--- src/rtl/cpu_pkg.sv ---
// Shared CPU definitions: control-bundle widths, EX field positions and the
// default datapath width.
package cpu_pkg;

  localparam int XLEN = 32;

  localparam int EX_W = 3;
  localparam int M_W  = 3;
  localparam int WB_W = 2;

  // EX bundle layout: {ALUSrc, ALUOp[1:0]}
  localparam int ALUSRC_BIT = 2;
  localparam int ALUOP_MSB  = 1;
  localparam int ALUOP_LSB  = 0;
  localparam int ALUOP_W    = ALUOP_MSB - ALUOP_LSB + 1;

endpackage

--- src/rtl/pipe_reg.sv ---
// W-bit pipeline flop with synchronous active-high clear; a cleared control
// field reads as a bubble downstream.
module pipe_reg #(
  parameter int W = 1
) (
  input  logic         clk,
  input  logic         reset,
  input  logic [W-1:0] d_i,
  output logic [W-1:0] q_o
);

  logic [W-1:0] q_q;

  always_ff @(posedge clk) begin
    if (reset) q_q <= '0;
    else       q_q <= d_i;
  end

  assign q_o = q_q;

endmodule

--- src/rtl/id_ex_module.sv ---
// ID/EX pipeline register: captures decode-stage control and data every cycle
// and presents it to execute one cycle later; EX is split into ALUSrc/ALUOp.
module id_ex_module
  import cpu_pkg::*;
#(
  parameter int width = XLEN
) (
  input  logic               clk,
  input  logic               reset,
  input  logic [EX_W-1:0]    EX,
  input  logic [M_W-1:0]     M,
  input  logic [WB_W-1:0]    WB,
  input  logic [width-1:0]   pcAddr,
  input  logic [width-1:0]   reg1,
  input  logic [width-1:0]   reg2,
  input  logic [width-1:0]   immediate,
  input  logic [width-1:0]   instruction,
  output logic               ALUSrcOut,
  output logic [ALUOP_W-1:0] ALUOpOut,
  output logic [M_W-1:0]     MOut,
  output logic [WB_W-1:0]    WBOut,
  output logic [width-1:0]   pcAddrOut,
  output logic [width-1:0]   immediateOut,
  output logic [width-1:0]   reg1Out,
  output logic [width-1:0]   reg2Out,
  output logic [width-1:0]   instructionOut
);

  // Control fields
  pipe_reg #(.W(1)) u_alusrc (
    .clk(clk), .reset(reset), .d_i(EX[ALUSRC_BIT]), .q_o(ALUSrcOut)
  );
  pipe_reg #(.W(ALUOP_W)) u_aluop (
    .clk(clk), .reset(reset), .d_i(EX[ALUOP_MSB:ALUOP_LSB]), .q_o(ALUOpOut)
  );
  pipe_reg #(.W(M_W)) u_m (
    .clk(clk), .reset(reset), .d_i(M), .q_o(MOut)
  );
  pipe_reg #(.W(WB_W)) u_wb (
    .clk(clk), .reset(reset), .d_i(WB), .q_o(WBOut)
  );

  // Datapath fields
  pipe_reg #(.W(width)) u_pc (
    .clk(clk), .reset(reset), .d_i(pcAddr), .q_o(pcAddrOut)
  );
  pipe_reg #(.W(width)) u_reg1 (
    .clk(clk), .reset(reset), .d_i(reg1), .q_o(reg1Out)
  );
  pipe_reg #(.W(width)) u_reg2 (
    .clk(clk), .reset(reset), .d_i(reg2), .q_o(reg2Out)
  );
  pipe_reg #(.W(width)) u_imm (
    .clk(clk), .reset(reset), .d_i(immediate), .q_o(immediateOut)
  );
  pipe_reg #(.W(width)) u_instr (
    .clk(clk), .reset(reset), .d_i(instruction), .q_o(instructionOut)
  );

endmodule

--- config.mk ---
export PLATFORM = ihp-sg13g2
export DESIGN_NAME = id_ex_module
export DESIGN_NICKNAME = d
export VERILOG_FILES = /design/src/rtl/cpu_pkg.sv /design/src/rtl/pipe_reg.sv /design/src/rtl/id_ex_module.sv
export SDC_FILE = /design/constraint.sdc
export NUM_CORES = 1
export LEC_CHECK = 0
export ABC_AREA = 1
export BUFFER_PORTS_ARGS = -buffer_cell sg13g2_buf_2
export CORE_ASPECT_RATIO = 1.4
export CORE_MARGIN = 25
export CORE_UTILIZATION = 48
export CTS_BUF_LIST = sg13g2_buf_8
export DETAILED_ROUTE_END_ITERATION = 10
export GPL_TIMING_DRIVEN = 0
export PLACE_DENSITY_LB_ADDON = 0.1
export SYNTH_ARGS = -nofsm -noshare
export SYNTH_HDL_FRONTEND = slang
export SYNTH_SLANG_ARGS = --single-unit
export TNS_END_PERCENT = 20
--- constraint.sdc ---
create_clock -name clk -period 0.8 [get_ports clk]
set_clock_uncertainty 0.05 [all_clocks]
set_input_delay 0.04 -clock clk [delete_from_list [all_inputs] [get_ports clk]]
set_output_delay 0.04 -clock clk [all_outputs]
set_load 0.005 [all_outputs]
=== Yosys cells after proc, flatten, opt, wreduce, memory -nomap -nowiden ===
Cells that the tools add are included.

* Flip-flop bits (word level): 168
* Bits in latches: 0
* RAM bits: 0
* Memory bits (read-only): 0
* Bits of input ports: 170
* Output and inout bits: 168
* Logic and storage cells: 9
* Memories kept: 0

* Add/subtract/negate cells: 0
* Multiply operators: 0
* Divide/modulo/power cells: 0
* $lt $le $gt $ge: 0
* Eq/ne operators: 0
* Shift-type cells: 0
* Mux-type cells: 0
* Bitwise operators: 0
* Reduce and logical (&&, ||, !) cells: 0

=== Logic depth before layout (Yosys ltp) ===
Gate-level depths: netlist (run 1).

* Depth in word-level cells: 0
* Mapped depth: 4
* Gate-level depth less buffers: 2

=== Modules after synthesis ===
From an unflattened synthesis (run 1), not the netlist that was laid out.

* Cells, all modules: 533
* Area total of the unflattened synthesis: 11924.2 sq um

{| class="wikitable"
|+ Modules (own cells, without submodules)
! module !! instances !! cells an instance !! area an instance (sq um) !! seq. area each (sq um)
|-
| pipe_reg at u_imm ... || 5 || 101 || 2271.6 || 1567.6
|-
| pipe_reg at u_aluop ... || 2 || 7 || 141.5 || 98.0
|-
| pipe_reg at u_m || 1 || 10 || 208.7 || 147.0
|-
| pipe_reg at u_alusrc || 1 || 4 || 74.4 || 49.0
|}

=== Least setup slack after synthesis (run 1) ===
No wires, ideal clock.

* Path kind: input -> register
* Start: in reset
* End: reg u_imm.q_q[0] (netlist: u_imm.q_o[0])
* Library setup time: 0.117 ns
* Arrival time: 0.334 ns
* Data required time: 0.633 ns
* Path slack: 0.299 ns
* Cell stages on the path: 4
* Path buffers: 3
* Cell sequence: buf_8 buf_16 buf_16 nor2_2

{| class="wikitable"
|+ RTL lines
! item !! RTL line !! source
|-
| start: declaration || id_ex_module.sv:9 || <nowiki>input logic reset,</nowiki>
|-
| end signal: assignment || pipe_reg.sv:16 || <nowiki>else q_q <= d_i;</nowiki>
|-
| end: declaration || pipe_reg.sv:12 || <nowiki>logic [W-1:0] q_q;</nowiki>
|}

No word-level cell between the ends.

=== Worst setup path in the final report (run 1) ===
* Start: in instruction[3]
* End: reg u_instr.q_q[3] (netlist: u_instr.q_o[3])

{| class="wikitable"
|+ RTL lines
! item !! RTL line !! source
|-
| start: declaration || id_ex_module.sv:17 || <nowiki>input logic [width-1:0] instruction,</nowiki>
|-
| end signal: assignment || pipe_reg.sv:16 ||
|-
| end: declaration || pipe_reg.sv:12 ||
|}

No word-level cell between the ends.

==> flow_summary_export.csv, run 1 <==
group,metric,value,unit
detailed_routing,wl_per_cell,29.4,um
critical_path,startpoint_type,"primary input",
critical_path,crit_type,"in2reg",
grt,grtUsageTotal,12.0,%
floorplanning,rows,47,
timing,fin_crit,0.807,ns
finish,final_cells,1284,
synthesis,ys.warnings.count,1,
synthesis,synthMuxAreaShare,0,%
finish,nets,1448,
finish,fillCellCount,623,
hold_path,hold_depth,4,
timing,fin_hold_ws,0.0981,ns
critical_path,worstPathMaxFanout,1,
pwr,p_per_area,1050,nW/um^2
cts,postCtsSetupBuffers,0,
cts,clockRootBuffer,"buf_8",
detailed_routing,wl_metal3,15500,um
timing,worst_slew_pin_slew,0.272,ns
pwr,cellInternalPower,17.4,mW
cts,cts_tree,"done",
place,place_congestion,0.600,
synthesis,netlist_instances,524,
synthesis,synth_simple_gate_area_share,14.0,%
status,status,"complete, but fails checks",
timing,period_share,101,%
pwr,ir_drop,0.0221,V
hold_path,min_from,"reset",
floorplanning,start_util,49.4,%
pwr,power,20.9,mW
cts,cts-htree-levels,5,
cts,clock_sinks,168,
floorplanning,taps,0,
synthesis,synth.avg_cell_area,21.7,um^2
finish,final_cell_mix,"340 x buf_2, 176 x inv_1, 175 x dlygate4sd3_1",
critical_path,cp_slowest_cell,"dlygate4sd3_1",
timing,max_slew_margin,89.2,%
critical_path,cp.required,0.93,ns
timing,fin_ws,-0.00702,ns
floorplanning,pin_count,338,
pwr,pwr-share-seq,56.9,%
synthesis,netlist-cell-type-count,8,
detailed_routing,via_per_inst,4.50,
detailed_routing,dr_total_vias,5777,
pwr,combPwrFrac,9.3,%
finish,seq_area,8230,um^2
floorplanning,die-area,41800,um^2
timing,setup_viol,2,
cts,path_clk_slew,0.03,ns
finish,diodes,0,
cts,cts_inserted_buffers,49,
detailed_routing,ant_nets,0,
critical_path,worstPathArrival,0.93,ns
timing,hold_viol_final,0,
grt,grt_pass1_wl,53600,um
hold_path,worstHoldPathType,"in2reg",
synthesis,synth_seq_cells,168,
place,dp_hpwl,23200,um
detailed_routing,drt_first_pass_iters,4,
floorplanning,dieHeight,232,um
floorplanning,core-area,23000,um^2
place,port_buffers,336,
timing,drv_fanout,1,
detailed_routing,drt-metal2-wl,21100,um
detailed_routing,route.detailed.drc,0,
status,violations,"max-fanout violations, negative setup slack",
detailed_routing,wl,37700,um
synthesis,synth_comb_area_leader,"simple AND/OR/NAND/NOR gates",
grt,overflow,0,
floorplanning,die_w,180,um
detailed_routing,metal4WireLength,1060,um
pwr,p_sw,3.43,mW
grt,grt_pass1_vias,6105,
critical_path,cp_common_cell,"dlygate4sd3_1",
critical_path,cp-end-kind,"register",
timing,maxSlewViolCount,0,
critical_path,path_cells,"dlygate4sd3_1 > buf_2 > inv_1 > nor2_1 > dlygate4sd3_1",
pwr,p_leak,433,nW
cts,cts_buffer_depth,3,
pwr,switching_share,16.4,%
synthesis,seq_area_frac_synth,72.4,%
finish,final_core_util,86.5,%
synthesis,synth_area,11400,um^2
synthesis,synth_compound_gate_area_share,0,%
grt,antenna_found_initial,0,
timing,rsz0062_at_grt,"no",
hold_path,min_to,"u_instr.q_o[20]",
grt,grt_max_degree,17,
timing,fmax,1240,MHz
place,placed_cells,1045,
critical_path,cpPeakStageDelay,0.39,ns
pwr,p_clk_share,33.9,%
finish,drive_gt1_share,39.5,%
finish,final_common_cell,"buf_2",
finish,syn2layout_area_growth,75.3,%
detailed_routing,drt_iter0_drc,355,
synthesis,synth-xor-area-share,0,%
finish,multiInputGateArea,1590,um^2
job,maxCapViolations,0,
==> cell families (layout without fill, tap and decap cells) <==
| family | after synthesis | in the layout |
|---|---|---|
| AND/OR/NAND/NOR | 168 | 168 |
| other | 1 | 168 |
| flip-flops | 168 | 168 |
| buffers and inverters | 187 | 780 |
==> flip-flops by register name (all words and copies together), names as in the netlist <==
name	cells
u_aluop.q_o	2
u_alusrc.q_o	1
u_imm.q_o	32
u_instr.q_o	32
u_m.q_o	3
u_pc.q_o	32
u_reg1.q_o	32
u_reg2.q_o	32
u_wb.q_o	2
==> layer usage <==
layer | GRT usage, % | vias to the layer above | part of all wire [%]
Metal1 | - | 2920 | -
Metal2 | 32.2 | 2707 | 56
Metal3 | 17.3 | 148 | 41
Metal4 | 0.370 | 2 | 2.8
Metal5 | 0 | - | 0.037
==> worst max-delay path: cells and delay by family <==
family | cells | cell delay [ns]
and+or+nand+nor | 1 | 0.03
buffers and inverters | 4 | 0.87
==> synth_stat cells <==
cell / number / area [um^2]
nor2_2: 102 / 1110
nor2_1: 66 / 479
buf_2: 4 / 36.3
buf_8: 4 / 94.3
tiehi: 1 / 7.26
buf_16: 11 / 499
dfrbpq_1: 168 / 8230
inv_1: 168 / 914
==> worst max-delay path by stage <==
stage                   start             end  slack (ns)  cells after the start
6_report       instruction[3]  u_instr.q_o[3]      -0.007                      5
5_1_grt         immediate[10]   u_imm.q_o[10]      0.0004                      5
4_1_cts         immediate[10]   u_imm.q_o[10]        0.01                      5
3_5_place_dp            reset   u_reg1.q_o[4]       -0.63                      6
3_3_place_gp            reset     u_pc.q_o[4]        0.25                      4
2_1_floorplan           reset    u_imm.q_o[0]        0.30                      4
==> stage by stage <==
step	setup TNS (ns)	instance area [um^2]	setup slack, ns
floorplan	0	12600	0.299
global placement	0	15600	0.253
detailed placement	-46.50	15800	-0.633
CTS	0	19900	0.0136
global route	0	19900	0.000359
finish	-0.0120	19900	-0.00702
==> power by group through the flow <==
stage / combinational, mW / sequential [mW] / clock, mW
floorplan: 0.504 / 11.9 / 0
global placement: 1.22 / 11.9 / 0
detailed placement: 1.27 / 11.9 / 0
CTS: 1.83 / 11.8 / 7.03
global route: 2.07 / 11.9 / 7.46
finish: 1.94 / 11.9 / 7.06
==> timing repair <==
action	CTS	global route
endpoints found under the hold margin	168	1
pin swaps	0	0
cloned	0	0
hold buffers	182	1
setup endpoints to repair	80	8
resized for setup	2	7
==> cell type report <==
type	count	share of cell area [%]
Clock buffer	49	5.80
Tie cell	168	6.12
Inverter	168	4.59
Timing Repair Buffer	536	30.8
Multi-Input combinational cell	168	7.98
Buffer	19	3.16
Clock inverter	8	0.219
Sequential cell	168	41.3
No activity file was read; power rests on OpenSTA's default activity.
==> inputs of run 2 (changes only) <==
--- a/config.mk
+++ b/config.mk
@@ -5,11 +5,10 @@
 export SDC_FILE = /design/constraint.sdc
 export NUM_CORES = 1
 export LEC_CHECK = 0
-export ABC_AREA = 1
 export BUFFER_PORTS_ARGS = -buffer_cell sg13g2_buf_2
 export CORE_ASPECT_RATIO = 1.4
 export CORE_MARGIN = 25
-export CORE_UTILIZATION = 48
+export CORE_UTILIZATION = 47
 export CTS_BUF_LIST = sg13g2_buf_8
 export DETAILED_ROUTE_END_ITERATION = 10
 export GPL_TIMING_DRIVEN = 0
==> run 2 against run 1 <==
- the run ends with max-fanout violations unresolved
- worst setup slack better by 0.0085 ns
- final cell count is 13% lower
- sequential cell count stayed put
- critical path depth is 1 lower
- non-clock buffer count is 1 lower
- count of clock-buffer cells in the layout stayed put
- die area is 2.0% lower
- utilization is 1.1 points lower
- combinational power is 4% higher
- highest routed layer is now Metal4
==> flow_summary_export.csv, run 2 <==
group,metric,value,unit
timing,fin_hold_ws,0.0727,ns
grt,grtUsageTotal,11.9,%
synthesis,ys_top_cells_by_count,"168 x dfrbpq_1, 112 x nor2b_2, 56 x nor2b_1",
finish,diodes,0,
grt,overflow,0,
timing,period_share,99.8,%
floorplanning,die-area,41000,um^2
grt,grt_max_degree,17,
grt,grt_pass1_vias,5571,
synthesis,synthTopCellsByArea,"dfrbpq_1 76%, nor2b_2 13%, buf_16 5.4%, nor2b_1 4.7%, buf_8 0.44%",
floorplanning,core-area,22700,um^2
critical_path,critical_path.top_delay_family,"buffers and inverters",
timing,setup_tns,0,ns
critical_path,path_cells,"dlygate4sd3_1 > buf_2 > nor2b_1 > dlygate4sd3_1",
place,place_congestion,0.629,
grt,grt_pass1_wl,50600,um
place,port_buffers,336,
timing,rsz0062_at_grt,"no",
place,dp_slack,-0.607,ns
synthesis,ys.warnings.count,1,
floorplanning,die_w,178,um
synthesis,netlist-cell-type-count,7,
place,dp_hpwl,23300,um
timing,hold_viol_final,0,
detailed_routing,wl_per_cell,33.0,um
cts,cts_tree,"done",
detailed_routing,via_per_inst,4.67,
synthesis,synth_seq_cells,168,
detailed_routing,drt_iter0_drc,383,
critical_path,cp_slowest_cell,"dlygate4sd3_1",
pwr,p_leak,447,nW
pwr,power,20.9,mW
detailed_routing,wl,36800,um
detailed_routing,ant_nets,0,
floorplanning,rows,47,
finish,nets,1279,
synthesis,synth_area,10800,um^2
floorplanning,pin_count,338,
finish,final_core_util,85.4,%
critical_path,cp_common_cell,"dlygate4sd3_1",
detailed_routing,metal4WireLength,1180,um
synthesis,netlist_instances,356,
floorplanning,start_util,47.8,%
detailed_routing,route.detailed.drc,0,
critical_path,cpPeakStageDelay,0.37,ns
synthesis,post-synth-top-count-cell,"dfrbpq_1",
cts,clock_sinks,168,
status,violations,"max-fanout violations",
synthesis,ys.flop_type,"dfrbpq_1",
finish,final_cell_mix,"340 x buf_2, 174 x dlygate4sd3_1, 168 x dfrbpq_1, 168 x tiehi, 112 x nor2b_2",
finish,final_common_cell,"buf_2",
hold_path,worstHoldPathType,"in2reg",
grt,antenna_found_initial,0,
job,maxCapViolations,0,
critical_path,path_buf_inv,3,
status,status,"complete, but fails checks",
pwr,ir_drop,0.0237,V
cts,path_clk_slew,0.03,ns
critical_path,worstPathMaxFanout,1,
synthesis,synth.top_cell.area_share,75.9,%
cts,postCtsSetupBuffers,0,
detailed_routing,drt-metal2-wl,20300,um
finish,drive_gt1_share,46.4,%
synthesis,seq_area_frac_synth,75.9,%
detailed_routing,wl_metal3,15300,um
detailed_routing,dr_total_vias,5206,
synthesis,synth_area_leader_cell,"dfrbpq_1",
detailed_routing,top_layer,"Metal4",
cts,cts_buffer_depth,3,
timing,max_slew_margin,88.6,%
floorplanning,dieHeight,230,um
timing,fin_ws,0.00145,ns
cts,cts_inserted_buffers,49,
critical_path,worstPathArrival,0.93,ns
pwr,p_per_area,1080,nW/um^2
timing,maxSlewViolCount,0,
critical_path,cp-end-kind,"register",
critical_path,crit_type,"in2reg",
synthesis,synth.avg_cell_area,30.5,um^2
finish,syn2layout_area_growth,78.8,%
timing,drv_fanout,1,
critical_path,cp.required,0.93,ns
cts,cts-htree-levels,5,
timing,fmax,1250,MHz
floorplanning,taps,0,
critical_path,startpoint_type,"primary input",
timing,fin_crit,0.799,ns
detailed_routing,drt_first_pass_iters,4,
timing,worst_slew_pin_slew,0.285,ns
cts,clockRootBuffer,"buf_8",
timing,setup_viol,0,
==> run 2: final timing paths <==
| kind | startpoint | endpoint | slack, ns | cells after the start |
|---|---|---|---|---|
| min | reset | u_instr.q_o[11] | 0.07 | 4 |
| max | M[1] | u_m.q_o[1] | 0.001 | 4 |
==> run 2: area by class of cell <==
cell class                      count  area, um^2
Sequential cell                   168        8230
Timing Repair Buffer              535        6130
Fill cell                         633        3300
Multi-Input combinational cell    168        1930
Tie cell                          168        1220
Clock buffer                       49        1160
Buffer                             19         673
Clock inverter                      8        43.5
==> run 2: worst min-delay path: stages <==
cell	delay [ns]
buf_16	0.06
buf_2	0.07
buf_1	0.15
nor2b_1	0.06
==> run 2: through the flow <==
step	cells	area, um^2
finish	1115	19400
detailed placement	877	15200
global placement	859	15100
CTS	1115	19400
floorplan	523	12100
global route	1115	19400
==> run 2: kinds of logic after synthesis <==
kind of cell	synth area share, %
buffers and inverters	6.21
AND/OR/NAND/NOR	17.8
other	0.0669
flip-flops	75.9
==> run 2: per-layer routing <==
| metal | track usage [%] | vias up |
|---|---|---|
| Metal3 | 17.3 | 138 |
| Metal2 | 31.3 | 2493 |
| Metal5 | 0 | - |
| Metal1 | - | 2575 |
| Metal4 | 0.490 | 0 |
==> run 2: power breakdown <==
group / switching [mW] / internal [mW]
Sequential: 0.0894 / 11.8
Clock: 2.56 / 4.51
Combinational: 0.712 / 1.30
Total: 3.36 / 17.6
==> run 2: repair_timing <==
| action | in CTS | in global routing |
|---|---|---|
| resized for setup | 2 | 7 |
| hold buffers | 181 | 1 |
| endpoints found under the setup margin | 80 | 8 |
| cloned | 0 | 0 |
| hold endpoints to repair | 168 | 1 |
==> inputs of run 3 (changes only) <==
--- a/config.mk
+++ b/config.mk
@@ -8,12 +8,13 @@
 export BUFFER_PORTS_ARGS = -buffer_cell sg13g2_buf_2
 export CORE_ASPECT_RATIO = 1.4
 export CORE_MARGIN = 25
-export CORE_UTILIZATION = 47
+export CORE_UTILIZATION = 48
 export CTS_BUF_LIST = sg13g2_buf_8
 export DETAILED_ROUTE_END_ITERATION = 10
 export GPL_TIMING_DRIVEN = 0
 export PLACE_DENSITY_LB_ADDON = 0.1
 export SYNTH_ARGS = -nofsm -noshare
 export SYNTH_HDL_FRONTEND = slang
+export SYNTH_HIERARCHICAL = 1
 export SYNTH_SLANG_ARGS = --single-unit
 export TNS_END_PERCENT = 20
==> run 3 against run 2 <==
- the flow finishes with violations (negative hold slack, max-fanout violations)
- worst setup slack better by 0.038 ns
- via count is 2.8% lower
- count of clock-buffer cells in the layout stayed put
- fmax is 5.0% higher
- critical path depth is 2 higher
- non-clock buffer count is 11 lower
- die area is 1.4% higher
- combinational power is 3% higher
- worst hold slack worse by 0.10 ns
- utilization is 0.24 points higher
- largest cell class unchanged
==> flow_summary_export.csv, run 3 <==
group,metric,value,unit
status,status,"complete, but fails checks",
status,violations,"negative hold slack, max-fanout violations",
critical_path,cp-end-kind,"register",
finish,final_common_cell,"buf_2",
timing,drv_fanout,1,
critical_path,cp_common_cell,"buf_16",
finish,syn2layout_area_growth,73.7,%
grt,antenna_found_initial,0,
critical_path,cp_slowest_cell,"buf_1",
hold_path,min_from,"reset",
detailed_routing,drt-metal2-wl,20500,um
timing,fmax,1310,MHz
detailed_routing,wl_per_cell,33.1,um
critical_path,path_buf_inv,5,
finish,nets,1268,
detailed_routing,ant_nets,0,
cts,clock_sinks,168,
place,place_area,15600,um^2
hold_path,worstHoldPathType,"in2reg",
finish,final_cell_mix,"337 x buf_2, 168 x dlygate4sd3_1, 168 x dfrbpq_1, 168 x tiehi, 151 x nor2b_2",
pwr,p_per_area,1070,nW/um^2
synthesis,synth_area,11300,um^2
synthesis,netlist-cell-type-count,5,
critical_path,startpoint_type,"primary input",
synthesis,synth.top_cell.area_share,73.0,%
cts,cts_tree,"done",
pwr,p_sw,3.35,mW
place,place_congestion,0.595,
detailed_routing,metal4WireLength,1190,um
timing,period_share,95.1,%
timing,rsz0062_at_grt,"no",
critical_path,crit_type,"in2reg",
timing,maxSlewViolCount,0,
finish,finalInstanceArea,19600,um^2
detailed_routing,drt_iter0_drc,263,
grt,grt_pass1_wl,50500,um
timing,worst_slew_pin_slew,0.280,ns
synthesis,ys.flop_type,"dfrbpq_1",
timing,hold_viol_final,1,
detailed_routing,wl,36600,um
floorplanning,core-area,22900,um^2
critical_path,worstPathMaxFanout,8,
floorplanning,taps,0,
pwr,pwr-share-seq,56.5,%
detailed_routing,drt_first_pass_iters,4,
timing,max_slew_margin,88.9,%
finish,drive_gt1_share,50.5,%
cts,path_clk_slew,0.03,ns
synthesis,synth_seq_cells,168,
finish,multiInputGateArea,2070,um^2
finish,fillCellCount,609,
synthesis,synthTopCellsByArea,"dfrbpq_1 73%, nor2b_2 17%, buf_16 8.0%, nor2b_1 1.4%, tiehi 0.58%",
timing,fin_crit,0.760,ns
floorplanning,dieHeight,231,um
synthesis,ys.warnings.count,12,
finish,final_cells,1104,
floorplanning,pin_count,338,
critical_path,critical_path.top_delay_family,"buffers and inverters",
critical_path,cp.required,0.92,ns
job,maxCapViolations,0,
synthesis,post-synth-top-count-cell,"dfrbpq_1",
cts,clockRootBuffer,"buf_8",
detailed_routing,via_per_inst,4.58,
detailed_routing,route.detailed.drc,0,
detailed_routing,wl_metal3,14900,um
synthesis,seq_area_frac_synth,73.0,%
timing,setup_tns,0,ns
pwr,p_clk_share,33.6,%
timing,fin_hold_ws,-0.0269,ns
cts,postCtsSetupBuffers,0,
synthesis,synth.avg_cell_area,30.9,um^2
grt,overflow,0,
finish,diodes,0,
synthesis,synth_area_leader_cell,"dfrbpq_1",
pwr,combPwrFrac,9.9,%
place,dp_hpwl,23300,um
synthesis,netlist_instances,365,
floorplanning,die-area,41500,um^2
critical_path,crit_start,"reset",
pwr,cellInternalPower,17.6,mW
grt,grt_pass1_vias,5601,
cts,cts-htree-levels,5,
critical_path,path_cells,"buf_2 > buf_4 > buf_16 > buf_16 > buf_1 > nor2b_2",
grt,grtUsageTotal,11.6,%
floorplanning,start_util,49.3,%
cts,cts_inserted_buffers,49,
finish,seq_area,8230,um^2
place,port_buffers,337,
detailed_routing,dr_total_vias,5060,
timing,setup_viol,0,
floorplanning,die_w,180,um
cts,cts_buffer_depth,3,
floorplanning,rows,47,
place,placed_cells,877,
pwr,ir_drop,0.0189,V
pwr,switching_share,15.9,%
finish,final_core_util,85.7,%
synthesis,ys_top_cells_by_count,"168 x dfrbpq_1, 151 x nor2b_2, 20 x buf_16",
critical_path,worstPathArrival,0.88,ns
grt,grt_max_degree,17,
critical_path,cpPeakStageDelay,0.24,ns
pwr,p_leak,454,nW
## run 3: cell types whose count changed after synthesis, sizes merged
cell	before	now
tiehi	1	9
buf	19	20
## run 3: final cells by class
class	count	share of cell area (%)
Sequential cell	168	42.0
Timing Repair Buffer	523	30.4
Multi-Input combinational cell	168	10.6
Tie cell	168	6.23
Clock buffer	49	5.90
Buffer	20	4.63
Clock inverter	8	0.222
## run 3: worst paths after layout
check | endpoint | slack (ns) | depth (start not counted)
max | u_instr/q_o[23] | 0.04 | 6
min | u_aluop/q_o[0] | -0.03 | 2
## run 3: power by group through the flow
stage          Sequential (mW)  Combinational, mW  Clock (mW)
5_1_grt                   11.9               2.20        7.45
3_5_place_dp              11.9               1.45           0
6_report                  11.9               2.08        7.05
3_3_place_gp              11.9               1.40           0
4_1_cts                   11.8               1.98        6.97
2_1_floorplan             11.9              0.693           0
## run 3: routing by layer
metal   vias up  global-route usage, %  share of wire, %
Metal1     2550                      -                 -
Metal2     2394                   30.9                56
Metal5        -                      0            0.0027
Metal4        2                  0.604               3.3
Metal3      114                   16.5                41
## run 3: cells by family (layout without fill, tap and decap cells)
| kind of cell | after synthesis | after routing | share of synthesized area [%] |
|---|---|---|---|
| flops | 168 | 168 | 73.0 |
| simple gates | 168 | 168 | 18.4 |
| buf+inv | 20 | 600 | 8.05 |
| other cells | 9 | 168 | 0.579 |
## run 3: timing repair
item                                    CTS  global route
resized for setup                         2             2
hold buffers                            171             0
hold endpoints to repair                168             0
endpoints found under the setup margin   96             3
## run 3: stage by stage
step           hold WS (ns)  setup slack, ns  power (mW)
2_1_floorplan        0.0404            0.418        12.6
3_3_place_gp          0.144           0.0286        13.3
3_5_place_dp          0.146           -0.652        13.4
4_1_cts              0.0339           0.0124        20.8
5_1_grt             0.00977          0.00918        21.5
6_report            -0.0269           0.0395        21.0
